$ cat src/rtl/updown_sevenseg_counter_pkg.sv
// Shared seven-segment constants and elaboration helpers for the up/down counter.
// Segment order is {g,f,e,d,c,b,a}, active-low.
package sevenseg_pkg;

  localparam logic [6:0] SEG_0     = 7'b1000000;
  localparam logic [6:0] SEG_1     = 7'b1111001;
  localparam logic [6:0] SEG_2     = 7'b0100100;
  localparam logic [6:0] SEG_3     = 7'b0110000;
  localparam logic [6:0] SEG_4     = 7'b0011001;
  localparam logic [6:0] SEG_5     = 7'b0010010;
  localparam logic [6:0] SEG_6     = 7'b0000010;
  localparam logic [6:0] SEG_7     = 7'b1111000;
  localparam logic [6:0] SEG_8     = 7'b0000000;
  localparam logic [6:0] SEG_9     = 7'b0010000;
  localparam logic [6:0] SEG_BLANK = 7'b1111111;

  // BCD digit to segment pattern; non-decimal codes show blank.
  function automatic logic [6:0] bcd_to_seg(input logic [3:0] d);
    logic [6:0] s;
    case (d)
      4'd0:    s = SEG_0;
      4'd1:    s = SEG_1;
      4'd2:    s = SEG_2;
      4'd3:    s = SEG_3;
      4'd4:    s = SEG_4;
      4'd5:    s = SEG_5;
      4'd6:    s = SEG_6;
      4'd7:    s = SEG_7;
      4'd8:    s = SEG_8;
      4'd9:    s = SEG_9;
      default: s = SEG_BLANK;
    endcase
    return s;
  endfunction

  // Decimal digit 'index' of 'value'; used to build the MAX_COUNT BCD constant.
  function automatic logic [3:0] dec_digit(input int unsigned value, input int unsigned index);
    int unsigned v;
    v = value;
    for (int unsigned i = 0; i < index; i++) v = v / 10;
    return 4'(v % 10);
  endfunction

endpackage

$ cat src/rtl/updown_sevenseg_counter_if.sv
// Control/status bundle of the up/down seven-segment counter.
//   en, inc, dec, load, load_bcd : requests toward the counter
//   bcd, hexout, at_max, at_min, wrap_pulse : counter state and display
interface updown_sevenseg_counter_if #(
  parameter int unsigned DIGITS = 4
);
  logic                  en;
  logic                  inc;
  logic                  dec;
  logic                  load;
  logic [4*DIGITS-1:0]   load_bcd;
  logic [4*DIGITS-1:0]   bcd;
  logic [7*DIGITS-1:0]   hexout;
  logic                  at_max;
  logic                  at_min;
  logic                  wrap_pulse;

  modport master (
    output en, inc, dec, load, load_bcd,
    input  bcd, hexout, at_max, at_min, wrap_pulse
  );

  modport slave (
    input  en, inc, dec, load, load_bcd,
    output bcd, hexout, at_max, at_min, wrap_pulse
  );
endinterface

$ cat src/rtl/updown_sevenseg_counter_bcd_digit.sv
// One BCD digit of the counter chain.
//   clk, rst     : clock, async active-low reset
//   up, down     : step this digit (carry/borrow in); load/load_d : parallel load
//   digit        : registered digit value; digit_nxt_c : value after this edge
//   carry_out    : this digit rolls 9->0 while stepping up
//   borrow_out   : this digit rolls 0->9 while stepping down
module bcd_digit (
  input  logic       clk,
  input  logic       rst,
  input  logic       up,
  input  logic       down,
  input  logic       load,
  input  logic [3:0] load_d,
  output logic [3:0] digit,
  output logic [3:0] digit_nxt_c,
  output logic       carry_out,
  output logic       borrow_out
);

  assign carry_out  = up   && (digit == 4'd9);
  assign borrow_out = down && (digit == 4'd0);

  // Next digit value: load wins, then up, then down.
  always_comb begin
    digit_nxt_c = digit;
    if (load)      digit_nxt_c = load_d;
    else if (up)   digit_nxt_c = (digit == 4'd9) ? 4'd0 : digit + 4'd1;
    else if (down) digit_nxt_c = (digit == 4'd0) ? 4'd9 : digit - 4'd1;
  end

  always_ff @(posedge clk or negedge rst) begin
    if (!rst) digit <= 4'd0;
    else      digit <= digit_nxt_c;
  end

endmodule

$ cat src/rtl/updown_sevenseg_counter.sv
// N-digit decimal up/down counter with active-low seven-segment outputs.
//   clk : system clock      rst : async active-low reset
//   bus : updown_sevenseg_counter_if.slave (en/inc/dec/load/load_bcd in,
//         bcd/hexout/at_max/at_min/wrap_pulse out)
// Optional: define SEVSEG_LEADING_ZERO_BLANK_EN to blank leading zero digits.
module updown_sevenseg_counter
  import sevenseg_pkg::*;
#(
  parameter int unsigned DIGITS      = 4,
  parameter int unsigned MAX_COUNT   = 9999,
  parameter int unsigned WRAP        = 1,
  parameter int unsigned EDGE_DETECT = 1
) (
  input  logic                    clk,
  input  logic                    rst,
  updown_sevenseg_counter_if.slave bus
);

  localparam int unsigned BW = 4 * DIGITS;
  localparam int unsigned HW = 7 * DIGITS;

  // Display reset pattern: all zeros, or a lone "0" when blanking is enabled.
  function automatic logic [HW-1:0] hex_reset();
    logic [HW-1:0] r;
    for (int i = 0; i < int'(DIGITS); i++) begin
`ifdef SEVSEG_LEADING_ZERO_BLANK_EN
      r[7*i +: 7] = (i == 0) ? SEG_0 : SEG_BLANK;
`else
      r[7*i +: 7] = SEG_0;
`endif
    end
    return r;
  endfunction

  localparam logic [HW-1:0] HEX_RST = hex_reset();

  logic            inc_q, dec_q, inc_ev, dec_ev;
  logic [BW-1:0]   max_bcd, bcd_q, bcd_nxt, load_clamp, load_val;
  logic [DIGITS:0] carry, borrow;
  logic            do_inc, do_dec, do_load, wrap_c, is_max, is_min;
  logic            at_max_q, at_min_q, wrap_q;
  logic [HW-1:0]   hex_c, hex_q;
  logic [DIGITS-1:0] blank;
  logic            unused_chain_c;

  // Request edge history, updated regardless of en.
  always_ff @(posedge clk or negedge rst) begin
    if (!rst) begin
      inc_q <= 1'b0;
      dec_q <= 1'b0;
    end else begin
      inc_q <= bus.inc;
      dec_q <= bus.dec;
    end
  end

  assign inc_ev = (EDGE_DETECT != 0) ? (bus.inc & ~inc_q) : bus.inc;
  assign dec_ev = (EDGE_DETECT != 0) ? (bus.dec & ~dec_q) : bus.dec;

  assign is_max = (bcd_q == max_bcd);
  assign is_min = (bcd_q == '0);

  // Load value check: any non-decimal digit or value above MAX_COUNT clamps to MAX_COUNT.
  always_comb begin
    logic inv, gt, decided;
    inv     = 1'b0;
    gt      = 1'b0;
    decided = 1'b0;
    for (int i = int'(DIGITS) - 1; i >= 0; i--) begin
      if (bus.load_bcd[4*i +: 4] > 4'd9) inv = 1'b1;
      if (!decided) begin
        if (bus.load_bcd[4*i +: 4] > max_bcd[4*i +: 4]) begin
          gt      = 1'b1;
          decided = 1'b1;
        end else if (bus.load_bcd[4*i +: 4] < max_bcd[4*i +: 4]) begin
          decided = 1'b1;
        end
      end
    end
    load_clamp = (inv || gt) ? max_bcd : bus.load_bcd;
  end

  // Request priority and bound handling; wrapping is done as a parallel load.
  always_comb begin
    do_inc   = 1'b0;
    do_dec   = 1'b0;
    do_load  = 1'b0;
    wrap_c   = 1'b0;
    load_val = load_clamp;
    if (bus.en) begin
      if (bus.load) begin
        do_load = 1'b1;
      end else if (inc_ev && !dec_ev) begin
        if (!is_max) begin
          do_inc = 1'b1;
        end else if (WRAP != 0) begin
          do_load  = 1'b1;
          load_val = '0;
          wrap_c   = 1'b1;
        end
      end else if (dec_ev && !inc_ev) begin
        if (!is_min) begin
          do_dec = 1'b1;
        end else if (WRAP != 0) begin
          do_load  = 1'b1;
          load_val = max_bcd;
          wrap_c   = 1'b1;
        end
      end
    end
  end

  assign carry[0]  = do_inc;
  assign borrow[0] = do_dec;

  for (genvar i = 0; i < int'(DIGITS); i++) begin : g_digit
    localparam logic [3:0] MAX_D = dec_digit(MAX_COUNT, i);
    assign max_bcd[4*i +: 4] = MAX_D;

    bcd_digit u_digit (
      .clk         (clk),
      .rst         (rst),
      .up          (carry[i]),
      .down        (borrow[i]),
      .load        (do_load),
      .load_d      (load_val[4*i +: 4]),
      .digit       (bcd_q[4*i +: 4]),
      .digit_nxt_c (bcd_nxt[4*i +: 4]),
      .carry_out   (carry[i+1]),
      .borrow_out  (borrow[i+1])
    );
  end

  // The top digit never carries or borrows out because of the bound check.
  assign unused_chain_c = carry[DIGITS] ^ borrow[DIGITS];

  // Flags track the count being written on this edge.
  always_ff @(posedge clk or negedge rst) begin
    if (!rst) begin
      at_max_q <= 1'b0;
      at_min_q <= 1'b1;
      wrap_q   <= 1'b0;
    end else begin
      at_max_q <= (bcd_nxt == max_bcd);
      at_min_q <= (bcd_nxt == '0);
      wrap_q   <= wrap_c;
    end
  end

  // Segment decode of the current count, with optional leading-zero blanking.
  always_comb begin
    blank = '0;
`ifdef SEVSEG_LEADING_ZERO_BLANK_EN
    begin
      logic lead;
      lead = 1'b1;
      for (int i = int'(DIGITS) - 1; i >= 1; i--) begin
        if (lead && (bcd_q[4*i +: 4] == 4'd0)) blank[i] = 1'b1;
        else                                   lead     = 1'b0;
      end
    end
`endif
    for (int i = 0; i < int'(DIGITS); i++) begin
      hex_c[7*i +: 7] = blank[i] ? SEG_BLANK : bcd_to_seg(bcd_q[4*i +: 4]);
    end
  end

  // Display register: one cycle behind bcd.
  always_ff @(posedge clk or negedge rst) begin
    if (!rst) hex_q <= HEX_RST;
    else      hex_q <= hex_c;
  end

  assign bus.bcd        = bcd_q;
  assign bus.hexout     = hex_q;
  assign bus.at_max     = at_max_q;
  assign bus.at_min     = at_min_q;
  assign bus.wrap_pulse = wrap_q;

endmodule

$ cat src/flat_wrapper.sv
// flat-port wrapper written by rule: the top's interface ports become plain ports
module updown_sevenseg_counter_flat import sevenseg_pkg::*;
#(
  parameter int unsigned DIGITS      = 4,
  parameter int unsigned MAX_COUNT   = 9999,
  parameter int unsigned WRAP        = 1,
  parameter int unsigned EDGE_DETECT = 1
)
  (clk, rst, bus_en, bus_inc, bus_dec, bus_load, bus_load_bcd, bus_bcd, bus_hexout, bus_at_max, bus_at_min, bus_wrap_pulse);
  updown_sevenseg_counter_if #(.DIGITS(DIGITS)) bus_i ();
  input  logic clk;
  input  logic rst;
  input wire logic [$bits(bus_i.en)-1:0] bus_en;
  input wire logic [$bits(bus_i.inc)-1:0] bus_inc;
  input wire logic [$bits(bus_i.dec)-1:0] bus_dec;
  input wire logic [$bits(bus_i.load)-1:0] bus_load;
  input wire logic [$bits(bus_i.load_bcd)-1:0] bus_load_bcd;
  output wire logic [$bits(bus_i.bcd)-1:0] bus_bcd;
  output wire logic [$bits(bus_i.hexout)-1:0] bus_hexout;
  output wire logic [$bits(bus_i.at_max)-1:0] bus_at_max;
  output wire logic [$bits(bus_i.at_min)-1:0] bus_at_min;
  output wire logic [$bits(bus_i.wrap_pulse)-1:0] bus_wrap_pulse;
  assign bus_i.en = bus_en;
  assign bus_i.inc = bus_inc;
  assign bus_i.dec = bus_dec;
  assign bus_i.load = bus_load;
  assign bus_i.load_bcd = bus_load_bcd;
  assign bus_bcd = bus_i.bcd;
  assign bus_hexout = bus_i.hexout;
  assign bus_at_max = bus_i.at_max;
  assign bus_at_min = bus_i.at_min;
  assign bus_wrap_pulse = bus_i.wrap_pulse;
  updown_sevenseg_counter #(.DIGITS(DIGITS), .MAX_COUNT(MAX_COUNT), .WRAP(WRAP), .EDGE_DETECT(EDGE_DETECT)) u_core (.clk(clk), .rst(rst), .bus(bus_i));
endmodule
$ cat config.mk
export PLATFORM = asap7
export DESIGN_NAME = updown_sevenseg_counter_flat
export DESIGN_NICKNAME = d
export VERILOG_FILES = /design/src/rtl/updown_sevenseg_counter_pkg.sv /design/src/rtl/updown_sevenseg_counter_if.sv /design/src/rtl/updown_sevenseg_counter_bcd_digit.sv /design/src/rtl/updown_sevenseg_counter.sv /design/src/flat_wrapper.sv
export SDC_FILE = /design/constraint.sdc
export NUM_CORES = 1
export LEC_CHECK = 0
export BUFFER_PORTS_ARGS = -buffer_cell BUFx2_ASAP7_75t_R
export CAP_MARGIN = 10
export CORE_MARGIN = 1.2
export CORE_UTILIZATION = 64
export CORNER = BC
export CTS_BUF_LIST = BUFx8_ASAP7_75t_R
export DETAILED_ROUTE_END_ITERATION = 8
export GPL_TIMING_DRIVEN = 0
export PLACE_DENSITY = 0.9
export SYNTH_ARGS = -nofsm -noshare
export SYNTH_HDL_FRONTEND = slang
export SYNTH_HIERARCHICAL = 1
export SYNTH_MINIMUM_KEEP_SIZE = 0
export SYNTH_SLANG_ARGS = --single-unit
export TNS_END_PERCENT = 20
$ cat constraint.sdc
# times in ps, capacitances in fF
create_clock -name clk -period 800 [get_ports clk]
set_input_delay 160 -clock clk [delete_from_list [all_inputs] [get_ports clk]]
set_output_delay 160 -clock clk [all_outputs]
set_load 1 [all_outputs]
=== Word-level counts from Yosys, hierarchy flattened ===
Memories as Yosys holds them, arrays and structs flattened. A register that Yosys moved wholly into a read port is not among the register bits.
Index checks and enable logic that the tools add are counted.

* Bits in registers: 21
* Bits in read-only memories: 448
* Output and inout port bits: 47
* Memories: 4

* $add $sub $neg: 8
* Magnitude comparators: 7
* Equal/unequal tests: 6
* Muxes and demuxes: 61
* Bitwise operators: 4
* Reduce and logical (&&, ||, !) cells: 21

{| class="wikitable"
|+ Memories
! memory !! words !! bits a word !! read ports !! clocked after memory_dff !! wr ports !! line !! text
|-
| (name not given) || 16 || 7 || 1 || 1 || 0 || updown_sevenseg_counter_pkg.sv:20 || <nowiki>case (d)</nowiki>
|-
| (name not given) || 16 || 7 || 1 || 1 || 0 || updown_sevenseg_counter_pkg.sv:20 ||
|-
| (name not given) || 16 || 7 || 1 || 1 || 0 || updown_sevenseg_counter_pkg.sv:20 ||
|-
| (name not given) || 16 || 7 || 1 || 1 || 0 || updown_sevenseg_counter_pkg.sv:20 ||
|}

{| class="wikitable"
|+ Operators with widths
! operator !! count
|-
| $mux 16 || 7
|-
| $mux 4 || 20
|-
| $mux 1 || 34
|-
| $eq 16x16->1 const B || 2
|-
| $logic_not 16->1 || 2
|-
| $add 4x1->4 const B || 4
|-
| $eq 4x4->1 const B || 4
|-
| $gt 4x4->1 const B || 4
|-
| $logic_not 4->1 || 4
|-
| $sub 4x1->4 const B || 4
|-
| $lt 4x4->1 const B || 3
|-
| $logic_and 1x1->1 || 8
|-
| $logic_not 1->1 || 6
|-
| $and 1x1->1 || 2
|-
| $not 1->1 || 2
|-
| $logic_or 1x1->1 || 1
|}

=== Depth between registers and ports, before layout ===
Gate-level depths: netlist of run 1.

* Depth in word-level cells: 17
* Mapped depth: 20

=== By module ===
Netlist of run 1, hierarchy kept.

{| class="wikitable"
|+ Modules (own cells, without submodules)
! module !! instances !! cells an instance !! area each (um^2)
|-
| updown_sevenseg_counter || 1 || 239 || 30.647
|-
| bcd_digit || 4 || 45 || 5.905
|}

=== Least setup slack after synthesis of run 1 ===
Ideal clock, no wire load.

* Path kind: in2reg
* Start point: input port bus_dec
* End point: register u_core.at_max_q, in the netlist u_core/bus.at_max
* Setup time: 14.8 ps
* Arrival time: 511.9 ps
* Required time: 785.2 ps
* Slack: 273.2 ps
* Cell stages on the path: 16
* Buffers on the path: 4
* Cell sequence: AND2x2 OR4x1 NOR2x1 BUFx2 AND5x1 BUFx2 AND5x1 BUFx2 AND5x1 BUFx2 NOR2x1 AO221x2 OR4x1 OR5x1 INVx1 AND3x1

* Elaborated cells between the ends (all ways): 38
* Those cells by class: eq/ne (1); mux (27); bitwise (1); reduce/logical (9)

{| class="wikitable"
|+ RTL lines
! item !! line !! text
|-
| from (decl) || flat_wrapper.sv:15 || <nowiki>input wire logic [$bits(bus_i.dec)-1:0] bus_dec;</nowiki>
|-
| $and 1x1->1 || updown_sevenseg_counter.sv:58 || <nowiki>assign dec_ev = (EDGE_DETECT != 0) ? (bus.dec & ~dec_q) : bus.dec;</nowiki>
|-
| $logic_not 1->1 || updown_sevenseg_counter.sv:93 || <nowiki>end else if (inc_ev && !dec_ev) begin</nowiki>
|-
| $logic_and 1x1->1 || updown_sevenseg_counter.sv:93 ||
|-
| $mux 1 || updown_sevenseg_counter.sv:93 ||
|-
| $mux 1 || updown_sevenseg_counter.sv:91 || <nowiki>if (bus.load) begin</nowiki>
|-
| $mux 1 || updown_sevenseg_counter.sv:90 || <nowiki>if (bus.en) begin</nowiki>
|-
| named net u_core.carry[0] || updown_sevenseg_counter.sv:39 || <nowiki>logic [DIGITS:0] carry, borrow;</nowiki>
|-
| $logic_and 1x1->1 || updown_sevenseg_counter_bcd_digit.sv:20 || <nowiki>assign carry_out = up && (digit == 4'd9);</nowiki>
|-
| named net u_core.carry[1] || updown_sevenseg_counter.sv:39 ||
|-
| $logic_and 1x1->1 || updown_sevenseg_counter_bcd_digit.sv:20 ||
|-
| named net u_core.carry[2] || updown_sevenseg_counter.sv:39 ||
|-
| $logic_and 1x1->1 || updown_sevenseg_counter_bcd_digit.sv:20 ||
|-
| named net u_core.carry[3] || updown_sevenseg_counter.sv:39 ||
|-
| $mux 4 || updown_sevenseg_counter_bcd_digit.sv:27 || <nowiki>else if (up) digit_nxt_c = (digit == 4'd9) ? 4'd0 : digit + 4'd1;</nowiki>
|-
| $mux 4 || updown_sevenseg_counter_bcd_digit.sv:26 || <nowiki>if (load) digit_nxt_c = load_d;</nowiki>
|-
| named net u_core.bcd_nxt[13] || updown_sevenseg_counter.sv:38 || <nowiki>logic [BW-1:0] max_bcd, bcd_q, bcd_nxt, load_clamp, load_val;</nowiki>
|-
| $eq 16x16->1 || updown_sevenseg_counter.sv:144 || <nowiki>at_max_q <= (bcd_nxt == max_bcd);</nowiki>
|-
| to (signal assigned) || updown_sevenseg_counter.sv:144 ||
|-
| to (decl) || updown_sevenseg_counter.sv:41 || <nowiki>logic at_max_q, at_min_q, wrap_q;</nowiki>
|}

The timed path passes the listed nets, and every way through them passes these cells.

=== Final worst setup path of run 1 ===
Ends and elaborated chain as after synthesis.

==> results of run 1 <==
[final cells by class]
type                    instances  area share
inverters                      73      0.0589
plain buffers                  31      0.0545
multi-input cells             260       0.438
repair buffers                 68      0.0773
clock buffers                   6      0.0164
well taps                      66      0.0300
tie cells                      49      0.0334
flip-flops and latches         49       0.289
clock inverters                 2     0.00250
[power by group]
group / switching [mW] / leakage [nW] / internal [mW] / total [mW]
sequential: 0.00618 / 5.83 / 0.101 / 0.107
combinational: 0.0694 / 30.5 / 0.0696 / 0.139
clock: 0.0316 / 1.03 / 0.0354 / 0.0671
total: 0.107 / 37.4 / 0.206 / 0.313
[final timing paths]
kind	cells past startpoint	slack (ps)	to
max in group asynchronous	1	572	u_core/bus.at_min
worst min register to register	3	65	u_core/bus.hexout[18]
min in group asynchronous	1	149	u_core/bus.hexout[1]
worst max register to register	17	299	u_core/bus.at_max
worst min-delay path	3	65	u_core/bus.hexout[18]
worst max-delay path	17	275	u_core/bus.at_max
[placed cells by master (no fill, tap or decap), types with 2 or more instances in the layout]
| cell | instances |
|---|---|
| AND2x2 | 9 |
| AND3x1 | 12 |
| AND3x2 | 8 |
| AND4x1 | 6 |
| AND4x2 | 8 |
| AND5x1 | 5 |
| AND5x2 | 4 |
| AO21x1 | 38 |
| AO21x2 | 8 |
| AO221x1 | 4 |
| AO221x2 | 4 |
| AO22x1 | 5 |
| AOI21x1 | 10 |
| BUFx2 | 82 |
| BUFx6f | 17 |
| BUFx8 | 6 |
| DFFASRHQNx1 | 49 |
| INVx1 | 57 |
| INVx2 | 8 |
| INVx4 | 5 |
| INVx6 | 4 |
| NAND2x1 | 13 |
| NOR2x1 | 22 |
| NOR3x1 | 2 |
| OA211x2 | 12 |
| OA21x2 | 20 |
| OA221x2 | 4 |
| OA22x2 | 3 |
| OAI21x1 | 13 |
| OR2x2 | 20 |
| OR3x1 | 8 |
| OR4x1 | 9 |
| OR5x1 | 3 |
| TIEHIx1 | 49 |
| XNOR2x2 | 4 |
| XOR2x2 | 2 |
[per-layer routing]
metal  track usage  wire length [µm]
M7               0                 0
M3           0.202               541
M5          0.0212                30
M2           0.209               356
M6               0                 0
M4          0.0271               113
[worst min-delay path, delay by kind of cell (launching register included)]
kind	cells	cell delay, ps
buffers and inverters	2	24
flip-flops	1	41
AO/OA/AOI/OAI	1	13
[flip-flops by register name (all words and copies together) (netlist names)]
signal,count
u_core/bus.hexout,28
u_core/bus.wrap_pulse,1
u_core/bus.at_min,1
u_core/bus.at_max,1
u_core/dec_q,1
u_core/inc_q,1
u_core/g_digit.u_digit/digit,16
[stage by stage]
| step | std cells | setup slack [ps] | utilization | total power, mW |
|---|---|---|---|---|
| 2_1_floorplan | 462 | 274 | - | 0.215 |
| 3_3_place_gp | 596 | 241 | 0.774 | 0.246 |
| 3_5_place_dp | 596 | 240 | 0.774 | 0.248 |
| 4_1_cts | 604 | 278 | 0.789 | 0.314 |
| 5_1_grt | 604 | 269 | 0.789 | 0.323 |
| 6_report | 604 | 275 | 0.789 | 0.313 |
==> results.json, run 1 <==
{
  "htreeDepth": 2,
  "slowest_delay_ps": 38,
  "fillCellCount": 402,
  "placed_cell_area_um2": 63.0,
  "skew_ps": 2.59,
  "hold_path_class": "flip-flop to flip-flop",
  "regArea_um2": 18.6,
  "antenna_cells": 0,
  "drt-total-wl_mm": 1.04,
  "crit_chain": "BUFx2 -> AND2x2 -> OR4x1 -> NOR2x1 -> BUFx2 -> AND5x1 -> BUFx2 -> AND5x1 -> BUFx2 -> AND5x1 -> BUFx2 -> NOR2x1 -> AO221x2 -> OR4x1 -> OR5x1 -> INVx1 -> AND3x1",
  "cts_tree": "built",
  "arrival_ps": 549,
  "vias": 4146,
  "core_area_um2": 81.3,
  "cp-startpoint": "bus_dec",
  "setup_viol": 0,
  "drv_cap": 0,
  "cp_slowest_cell": "OR5x1",
  "slew_violations": 0,
  "tightest_slew_ps": 180,
  "drt_pre_antenna_iters": 3,
  "ant_nets": 0,
  "fin_nets": 559,
  "cts_resized": 0,
  "numCtsBuffers": 5,
  "tns_ps": 0,
  "drive_gt1_frac": 0.429,
  "r2r-start": "u_core/g_digit[2].u_digit/digit[3]",
  "worstPathMaxFanout": 7,
  "fin_crit_sh": 0.656,
  "outcome": "finished clean",
  "initial_core_util": 0.666,
  "cts_setup_buffers": 0,
  "cts_buffer_depth": 2,
  "finalHoldViolations": 0,
  "clkLatencyLatePin_ps": 37,
  "synthCells": 418,
  "critPathTopFamily": "simple AND/OR/NAND/NOR gates",
  "rsz0062_at_grt": "no",
  "crit_type": "input pin to flip-flop",
  "port_buffers": 68,
  "drtIter0Drc": 128,
  "grt_pass1_vias": 3784,
  "place.gp.congestion": 0.540,
  "area_growth_pct": 18.5,
  "path_clk_slew_ps": 14,
  "grt_pass1_wl_mm": 1.72,
  "die_area_um2": 135,
  "synthesis.area_um2": 54.2,
  "design_area_um2": 64.2,
  "grt_overflow": 0,
  "ctsRootBufferMaster": "BUFx8",
  "cts-hold-fix-buffers": 0,
  "cts_num_sinks": 49,
  "die_h_um": 11.6,
  "hold_ws_ps": 65.4,
  "ios": 69,
  "slew_headroom": 0.438,
  "grt.total_usage": 0.0946,
  "wire_per_inst_um": 1.73,
  "fmax_mhz": 1910,
  "syn_area_per_cell_um2": 0.130,
  "fin_crit_ps": 525,
  "min_from": "u_core/g_digit[2].u_digit/digit[0]",
  "cp-end-kind": "flip-flop",
  "rows": 33,
  "cp-start-kind": "input pin",
  "die-width_um": 11.6,
  "vias_per_cell": 6.86,
  "detailed_place_hpwl_um": 826,
  "leakage_nw": 37.4,
  "vdd_drop_max_mv": 1.33,
  "cp_common_cell": "BUFx2",
  "worstPathRequired_ps": 824,
  "multi_input_area_um2": 28.1,
  "yosys_warnings": 37,
  "critPathBufInv": 6,
  "cellPowerDensity_nw_per_um2": 4880,
  "grt_start_max_net_pins": 50,
  "route.detailed.drc": 0
}
(Power assumes the default switching activity.)
==> inputs of run 2 (changes only) <==
--- a/config.mk
+++ b/config.mk
@@ -8,12 +8,12 @@
 export BUFFER_PORTS_ARGS = -buffer_cell BUFx2_ASAP7_75t_R
 export CAP_MARGIN = 10
 export CORE_MARGIN = 1.2
-export CORE_UTILIZATION = 64
+export CORE_UTILIZATION = 59
 export CORNER = BC
 export CTS_BUF_LIST = BUFx8_ASAP7_75t_R
 export DETAILED_ROUTE_END_ITERATION = 8
 export GPL_TIMING_DRIVEN = 0
-export PLACE_DENSITY = 0.9
+export PLACE_DENSITY = 0.84
 export SYNTH_ARGS = -nofsm -noshare
 export SYNTH_HDL_FRONTEND = slang
 export SYNTH_HIERARCHICAL = 1
==> constraint.sdc (replaced) <==
# times in ps, capacitances in fF
create_clock -name clk -period 540 [get_ports clk]
set_input_delay 108 -clock clk [delete_from_list [all_inputs] [get_ports clk]]
set_output_delay 108 -clock clk [all_outputs]
set_load 1 [all_outputs]
==> run 2 against run 1 <==
Final cell count is 0.17% higher; critical path depth unchanged; sequential cell count did not move; count of clock-buffer cells in the layout fell by 1; via count fell by 0.17%; total power is 45% higher; register-to-register slack got worse by 260 ps; critical path type is now flip-flop to flip-flop; utilization decreased by 5.5 points; final area is 0.23% lower; first-iteration DRC count up 71%; largest power group unchanged.
==> results.json, run 2 (synthesis results as in run 1) <==
{
  "outcome": "finished clean",
  "cts_buffer_depth": 2,
  "cts_tree": "built",
  "slew_violations": 0,
  "antenna_cells": 0,
  "grt_pass1_vias": 3799,
  "cts_setup_buffers": 0,
  "fin_nets": 559,
  "initial_core_util": 0.621,
  "drive_gt1_frac": 0.428,
  "drtIter0Drc": 219,
  "htreeDepth": 2,
  "crit_chain": "INVx1 -> BUFx2 -> INVx1 -> AND5x1 -> NAND2x1 -> AND2x2 -> AND5x2 -> AND5x2 -> AND5x2 -> AND3x2 -> NOR2x1 -> OR4x1 -> OA221x2 -> OR4x1 -> OR5x1 -> INVx1 -> AND3x1",
  "grt_overflow": 0,
  "place.gp.congestion": 0.544,
  "placed_cell_area_um2": 63.0,
  "fmax_mhz": 2000,
  "cts_num_sinks": 49,
  "ctsRootBufferMaster": "BUFx8",
  "vdd_drop_max_mv": 2.16,
  "grt_start_max_net_pins": 50,
  "core_area_um2": 87.2,
  "setup_viol": 0,
  "die_h_um": 12.0,
  "path_clk_slew_ps": 14,
  "mostFrequentLayoutCells": "82 x BUFx2, 57 x INVx1, 49 x DFFASRHQNx1, 49 x TIEHIx1, 38 x AO21x1",
  "die-width_um": 12.0,
  "numCtsBuffers": 5,
  "ios": 69,
  "drt-total-wl_mm": 1.03,
  "crit_type": "flip-flop to flip-flop",
  "design_area_um2": 64.0,
  "tns_ps": 0,
  "dp_cells": 598,
  "fin_crit_sh": 0.924,
  "cp-end-kind": "flip-flop",
  "leakage_nw": 37.2,
  "fin_cells": 605,
  "cts_resized": 0,
  "clkLatencyLatePin_ps": 37,
  "wire_per_inst_um": 1.70,
  "skew_ps": 2.27,
  "fin_ws_ps": 40.8,
  "port_buffers": 68,
  "slew_headroom": 0.471,
  "cts-hold-fix-buffers": 0,
  "largest_reg_flops": 28,
  "fin_crit_ps": 499,
  "arrival_ps": 523,
  "hold_path_class": "flip-flop to flip-flop",
  "drv_cap": 0,
  "ant_nets": 0,
  "cp-start-kind": "flip-flop",
  "detailed_place_hpwl_um": 822,
  "grt_pass1_wl_mm": 1.73,
  "worstPathMaxFanout": 9,
  "worstPathRequired_ps": 564,
  "tightest_slew_ps": 169,
  "finalHoldViolations": 0,
  "cp_slowest_cell": "DFFASRHQNx1",
  "slowest_delay_ps": 51,
  "final_common_cell": "BUFx2",
  "die_area_um2": 144,
  "pre_cts_slack_ps": 30.3,
  "vias": 4139,
  "drt_pre_antenna_iters": 3,
  "grt.total_usage": 0.0880,
  "route.detailed.drc": 0,
  "vias_per_cell": 6.84,
  "area_growth_pct": 18.2,
  "rows": 34,
  "rsz0062_at_grt": "no",
  "cellPowerDensity_nw_per_um2": 7080
}
-- run 2: area by class of cell --
type | instances | area [µm²]
Buffer | 31 | 3.50
Clock buffer | 5 | 0.875
Clock inverter | 2 | 0.131
Fill cell | 468 | 23.2
Inverter | 73 | 3.78
Multi-Input combinational cell | 260 | 28.1
Sequential cell | 49 | 18.6
Tap cell | 68 | 1.98
Tie cell | 49 | 2.14
Timing Repair Buffer | 68 | 4.96
-- run 2: power by group --
group	switching [mW]	internal, mW	total, mW
Clock	0.0450	0.0437	0.0888
Combinational	0.102	0.103	0.206
Sequential	0.00906	0.150	0.159
Total	0.157	0.297	0.453
-- run 2: worst paths after layout --
| path | startpoint | to | slack, ps | cells past startpoint |
|---|---|---|---|---|
| max reg2reg | u_core/g_digit[2].u_digit/digit[3] | u_core/bus.at_max | 41 | 17 |
| min in group asynchronous | rst | u_core/g_digit[2].u_digit/digit[2] | 102 | 1 |
| max in group asynchronous | rst | u_core/bus.hexout[6] | 368 | 1 |
| min | u_core/g_digit[2].u_digit/digit[0] | u_core/bus.hexout[18] | 67 | 3 |
| min reg2reg | u_core/g_digit[2].u_digit/digit[0] | u_core/bus.hexout[18] | 67 | 3 |
| max | u_core/g_digit[2].u_digit/digit[3] | u_core/bus.at_max | 41 | 17 |
-- run 2: worst max-delay path, delay by kind of cell (launching register included) --
family | cells | cell delay, ps
buffers and inverters | 4 | 80
flip-flops | 1 | 51
AO/OA/AOI/OAI | 1 | 21
AND/OR/NAND/NOR | 12 | 327
-- run 2: metal layers --
layer / track usage / vias up / routed length (µm)
M4: 0.0232 / 37 / 104
M7: 0 / - / 0
M2: 0.196 / 2222 / 369
M3: 0.183 / 266 / 521
M6: 0 / 0 / 0
M1: - / 1614 / -
M5: 0.0242 / 0 / 34
-- run 2: per-stage QoR --
step	util	total power [mW]	hold slack, ps
final	0.734	0.453	67.2
after global routing	0.734	0.468	68.8
after CTS	0.734	0.455	66.5
after detailed placement	0.722	0.367	67.1
after global placement	0.722	0.365	66.3
after floorplan	-	0.319	63.2
==> inputs of run 3 (changes only) <==
--- a/config.mk
+++ b/config.mk
@@ -8,12 +8,12 @@
 export BUFFER_PORTS_ARGS = -buffer_cell BUFx2_ASAP7_75t_R
 export CAP_MARGIN = 10
 export CORE_MARGIN = 1.2
-export CORE_UTILIZATION = 59
+export CORE_UTILIZATION = 53
 export CORNER = BC
 export CTS_BUF_LIST = BUFx8_ASAP7_75t_R
 export DETAILED_ROUTE_END_ITERATION = 8
 export GPL_TIMING_DRIVEN = 0
-export PLACE_DENSITY = 0.84
+export PLACE_DENSITY = 0.8
 export SYNTH_ARGS = -nofsm -noshare
 export SYNTH_HDL_FRONTEND = slang
 export SYNTH_HIERARCHICAL = 1
==> constraint.sdc (replaced) <==
# times in ps, capacitances in fF
create_clock -name clk -period 455 [get_ports clk]
set_input_delay 91 -clock clk [delete_from_list [all_inputs] [get_ports clk]]
set_output_delay 91 -clock clk [all_outputs]
set_load 1 [all_outputs]
==> run 3 against run 2 <==
Utilization is 6.1 points lower; register-to-register slack worse by 34 ps; sequential share of layout area is 0.74 points lower; worst hold slack worse by 14 ps; via count is 0.31% higher; worst setup slack worse by 34 ps; critical endpoint unchanged; clock skew is 0.23 ps higher; final area is 2.6% higher; wire length is 3.6% higher; final cell count is 2.3% higher; clock power is 33% higher; sequential power is 18% higher.
==> results.json, run 3 (synthesis results as in run 1) <==
{
  "outcome": "finished clean",
  "slew_violations": 0,
  "ctsRootBufferMaster": "BUFx8",
  "skew_ps": 2.50,
  "drt-total-wl_mm": 1.07,
  "fin_crit_sh": 0.984,
  "dr_wl_m4_um": 108,
  "leakage_nw": 38.8,
  "mostFrequentLayoutCells": "75 x BUFx2, 54 x INVx1, 49 x DFFASRHQNx1, 49 x TIEHIx1, 38 x AO21x1",
  "final_common_cell": "BUFx2",
  "crit_type": "flip-flop to flip-flop",
  "area_growth_pct": 21.3,
  "cp_slowest_cell": "DFFASRHQNx1",
  "port_buffers": 68,
  "grt_pass1_vias": 3720,
  "fin_nets": 568,
  "antenna_cells": 0,
  "place.gp.congestion": 0.567,
  "arrival_ps": 473,
  "grt_overflow": 0,
  "cellPowerDensity_nw_per_um2": 8420,
  "largest_reg_flops": 28,
  "worstPathRequired_ps": 480,
  "wl_m2_um": 371,
  "htreeDepth": 2,
  "cp-start-kind": "flip-flop",
  "crit_chain": "BUFx6f -> INVx6 -> BUFx2 -> OR4x1 -> NOR3x1 -> NAND2x1 -> AND2x2 -> AND5x2 -> AND5x2 -> AND5x2 -> AND3x2 -> NOR2x1 -> OR4x1 -> OA221x2 -> OR4x1 -> OR5x1 -> INVx1 -> AND3x1",
  "rows": 36,
  "cts_buffer_depth": 2,
  "setup_viol": 0,
  "ant_nets": 0,
  "worstPathMaxFanout": 8,
  "vias_per_cell": 6.71,
  "fin_cells": 619,
  "cts_tree": "built",
  "drtIter0Drc": 95,
  "drive_gt1_frac": 0.452,
  "cts_num_sinks": 49,
  "tightest_slew_ps": 173,
  "initial_core_util": 0.555,
  "grt_pass1_wl_mm": 1.69,
  "route.detailed.drc": 0,
  "drt_pre_antenna_iters": 4,
  "vias": 4152,
  "slew_headroom": 0.460,
  "path_clk_slew_ps": 14,
  "die-width_um": 12.5,
  "fin_crit_ps": 448,
  "die_h_um": 12.5,
  "hold_path_class": "input pin to flip-flop",
  "core_area_um2": 97.6,
  "grt.total_usage": 0.0821,
  "drv_cap": 0,
  "numCtsBuffers": 5,
  "clkLatencyLatePin_ps": 38,
  "die_area_um2": 156,
  "cp-end-kind": "flip-flop",
  "fillCellCount": 521,
  "finalHoldViolations": 0,
  "multi_input_area_um2": 28.5,
  "utilization": 0.673,
  "dr_wl_m3_um": 553,
  "fmax_mhz": 2230,
  "wire_per_inst_um": 1.72,
  "pre_cts_slack_ps": -34.9,
  "fin_ws_ps": 7.11,
  "grt_start_max_net_pins": 50,
  "slowest_delay_ps": 43,
  "dp_cells": 602,
  "regArea_um2": 18.6,
  "detailed_place_hpwl_um": 824,
  "vdd_drop_max_mv": 2.83,
  "ios": 69
}
run 3: path summary, 6_finish.rpt:
path	startpoint	to	slack, ps	cells after the start
max in group asynchronous	rst	u_core/bus.hexout[27]	302	1
min in group asynchronous	rst	u_core/bus.wrap_pulse	82	1
setup reg to reg	u_core/g_digit[1].u_digit/digit[0]	u_core/bus.at_max	7	18
hold reg to reg	u_core/g_digit[2].u_digit/digit[0]	u_core/bus.hexout[18]	67	3
hold / removal	bus_dec	u_core/dec_q	53	1
setup / recovery	u_core/g_digit[1].u_digit/digit[0]	u_core/bus.at_max	7	18
run 3: routing by layer:
layer  share of wire  GRT usage
M2              0.35      0.175
M3              0.52      0.178
M4              0.10     0.0231
M5             0.032     0.0222
M6                 0          0
M7                 0          0
run 3: power breakdown:
| group | switching, mW | internal (mW) |
|---|---|---|
| clock network | 0.0556 | 0.0623 |
| registers | 0.0102 | 0.178 |
| logic | 0.124 | 0.124 |
| total | 0.189 | 0.364 |
run 3: layout make-up:
class,count,share of cell area
tap,72,0.0320
inverter,73,0.0581
tie,49,0.0326
timing repair buffer,79,0.0901
clock buffer,6,0.0160
clock inverter,2,0.00244
multi-input combinational,260,0.434
buffer,29,0.0522
sequential,49,0.283
run 3: what timing repair did:
item,in CTS,in global routing
pin swaps,3,5
endpoints found under the hold margin,0,0
hold buffers,0,0
resized for setup,4,5
setup buffers,5,6
endpoints found under the setup margin,2,1
run 3: worst max-delay path: cells and delay by family (launching register included):
kind	cells	cell delay, ps
AOI/OAI and AO/OA	1	21
buffers and inverters	4	57
DFF	1	43
and+or+nand+nor	13	309
run 3: through the flow:
stage,total power [mW],setup TNS (ps),hold slack (ps),cell area [µm²]
global placement,0.433,-48.2,65.5,63.2
CTS,0.555,0,52.4,65.0
finish,0.553,0,52.8,65.7
floorplan,0.379,0,63.2,56.1
detailed placement,0.436,-53.3,66.4,63.2
global route,0.572,-1.77,51.0,65.7
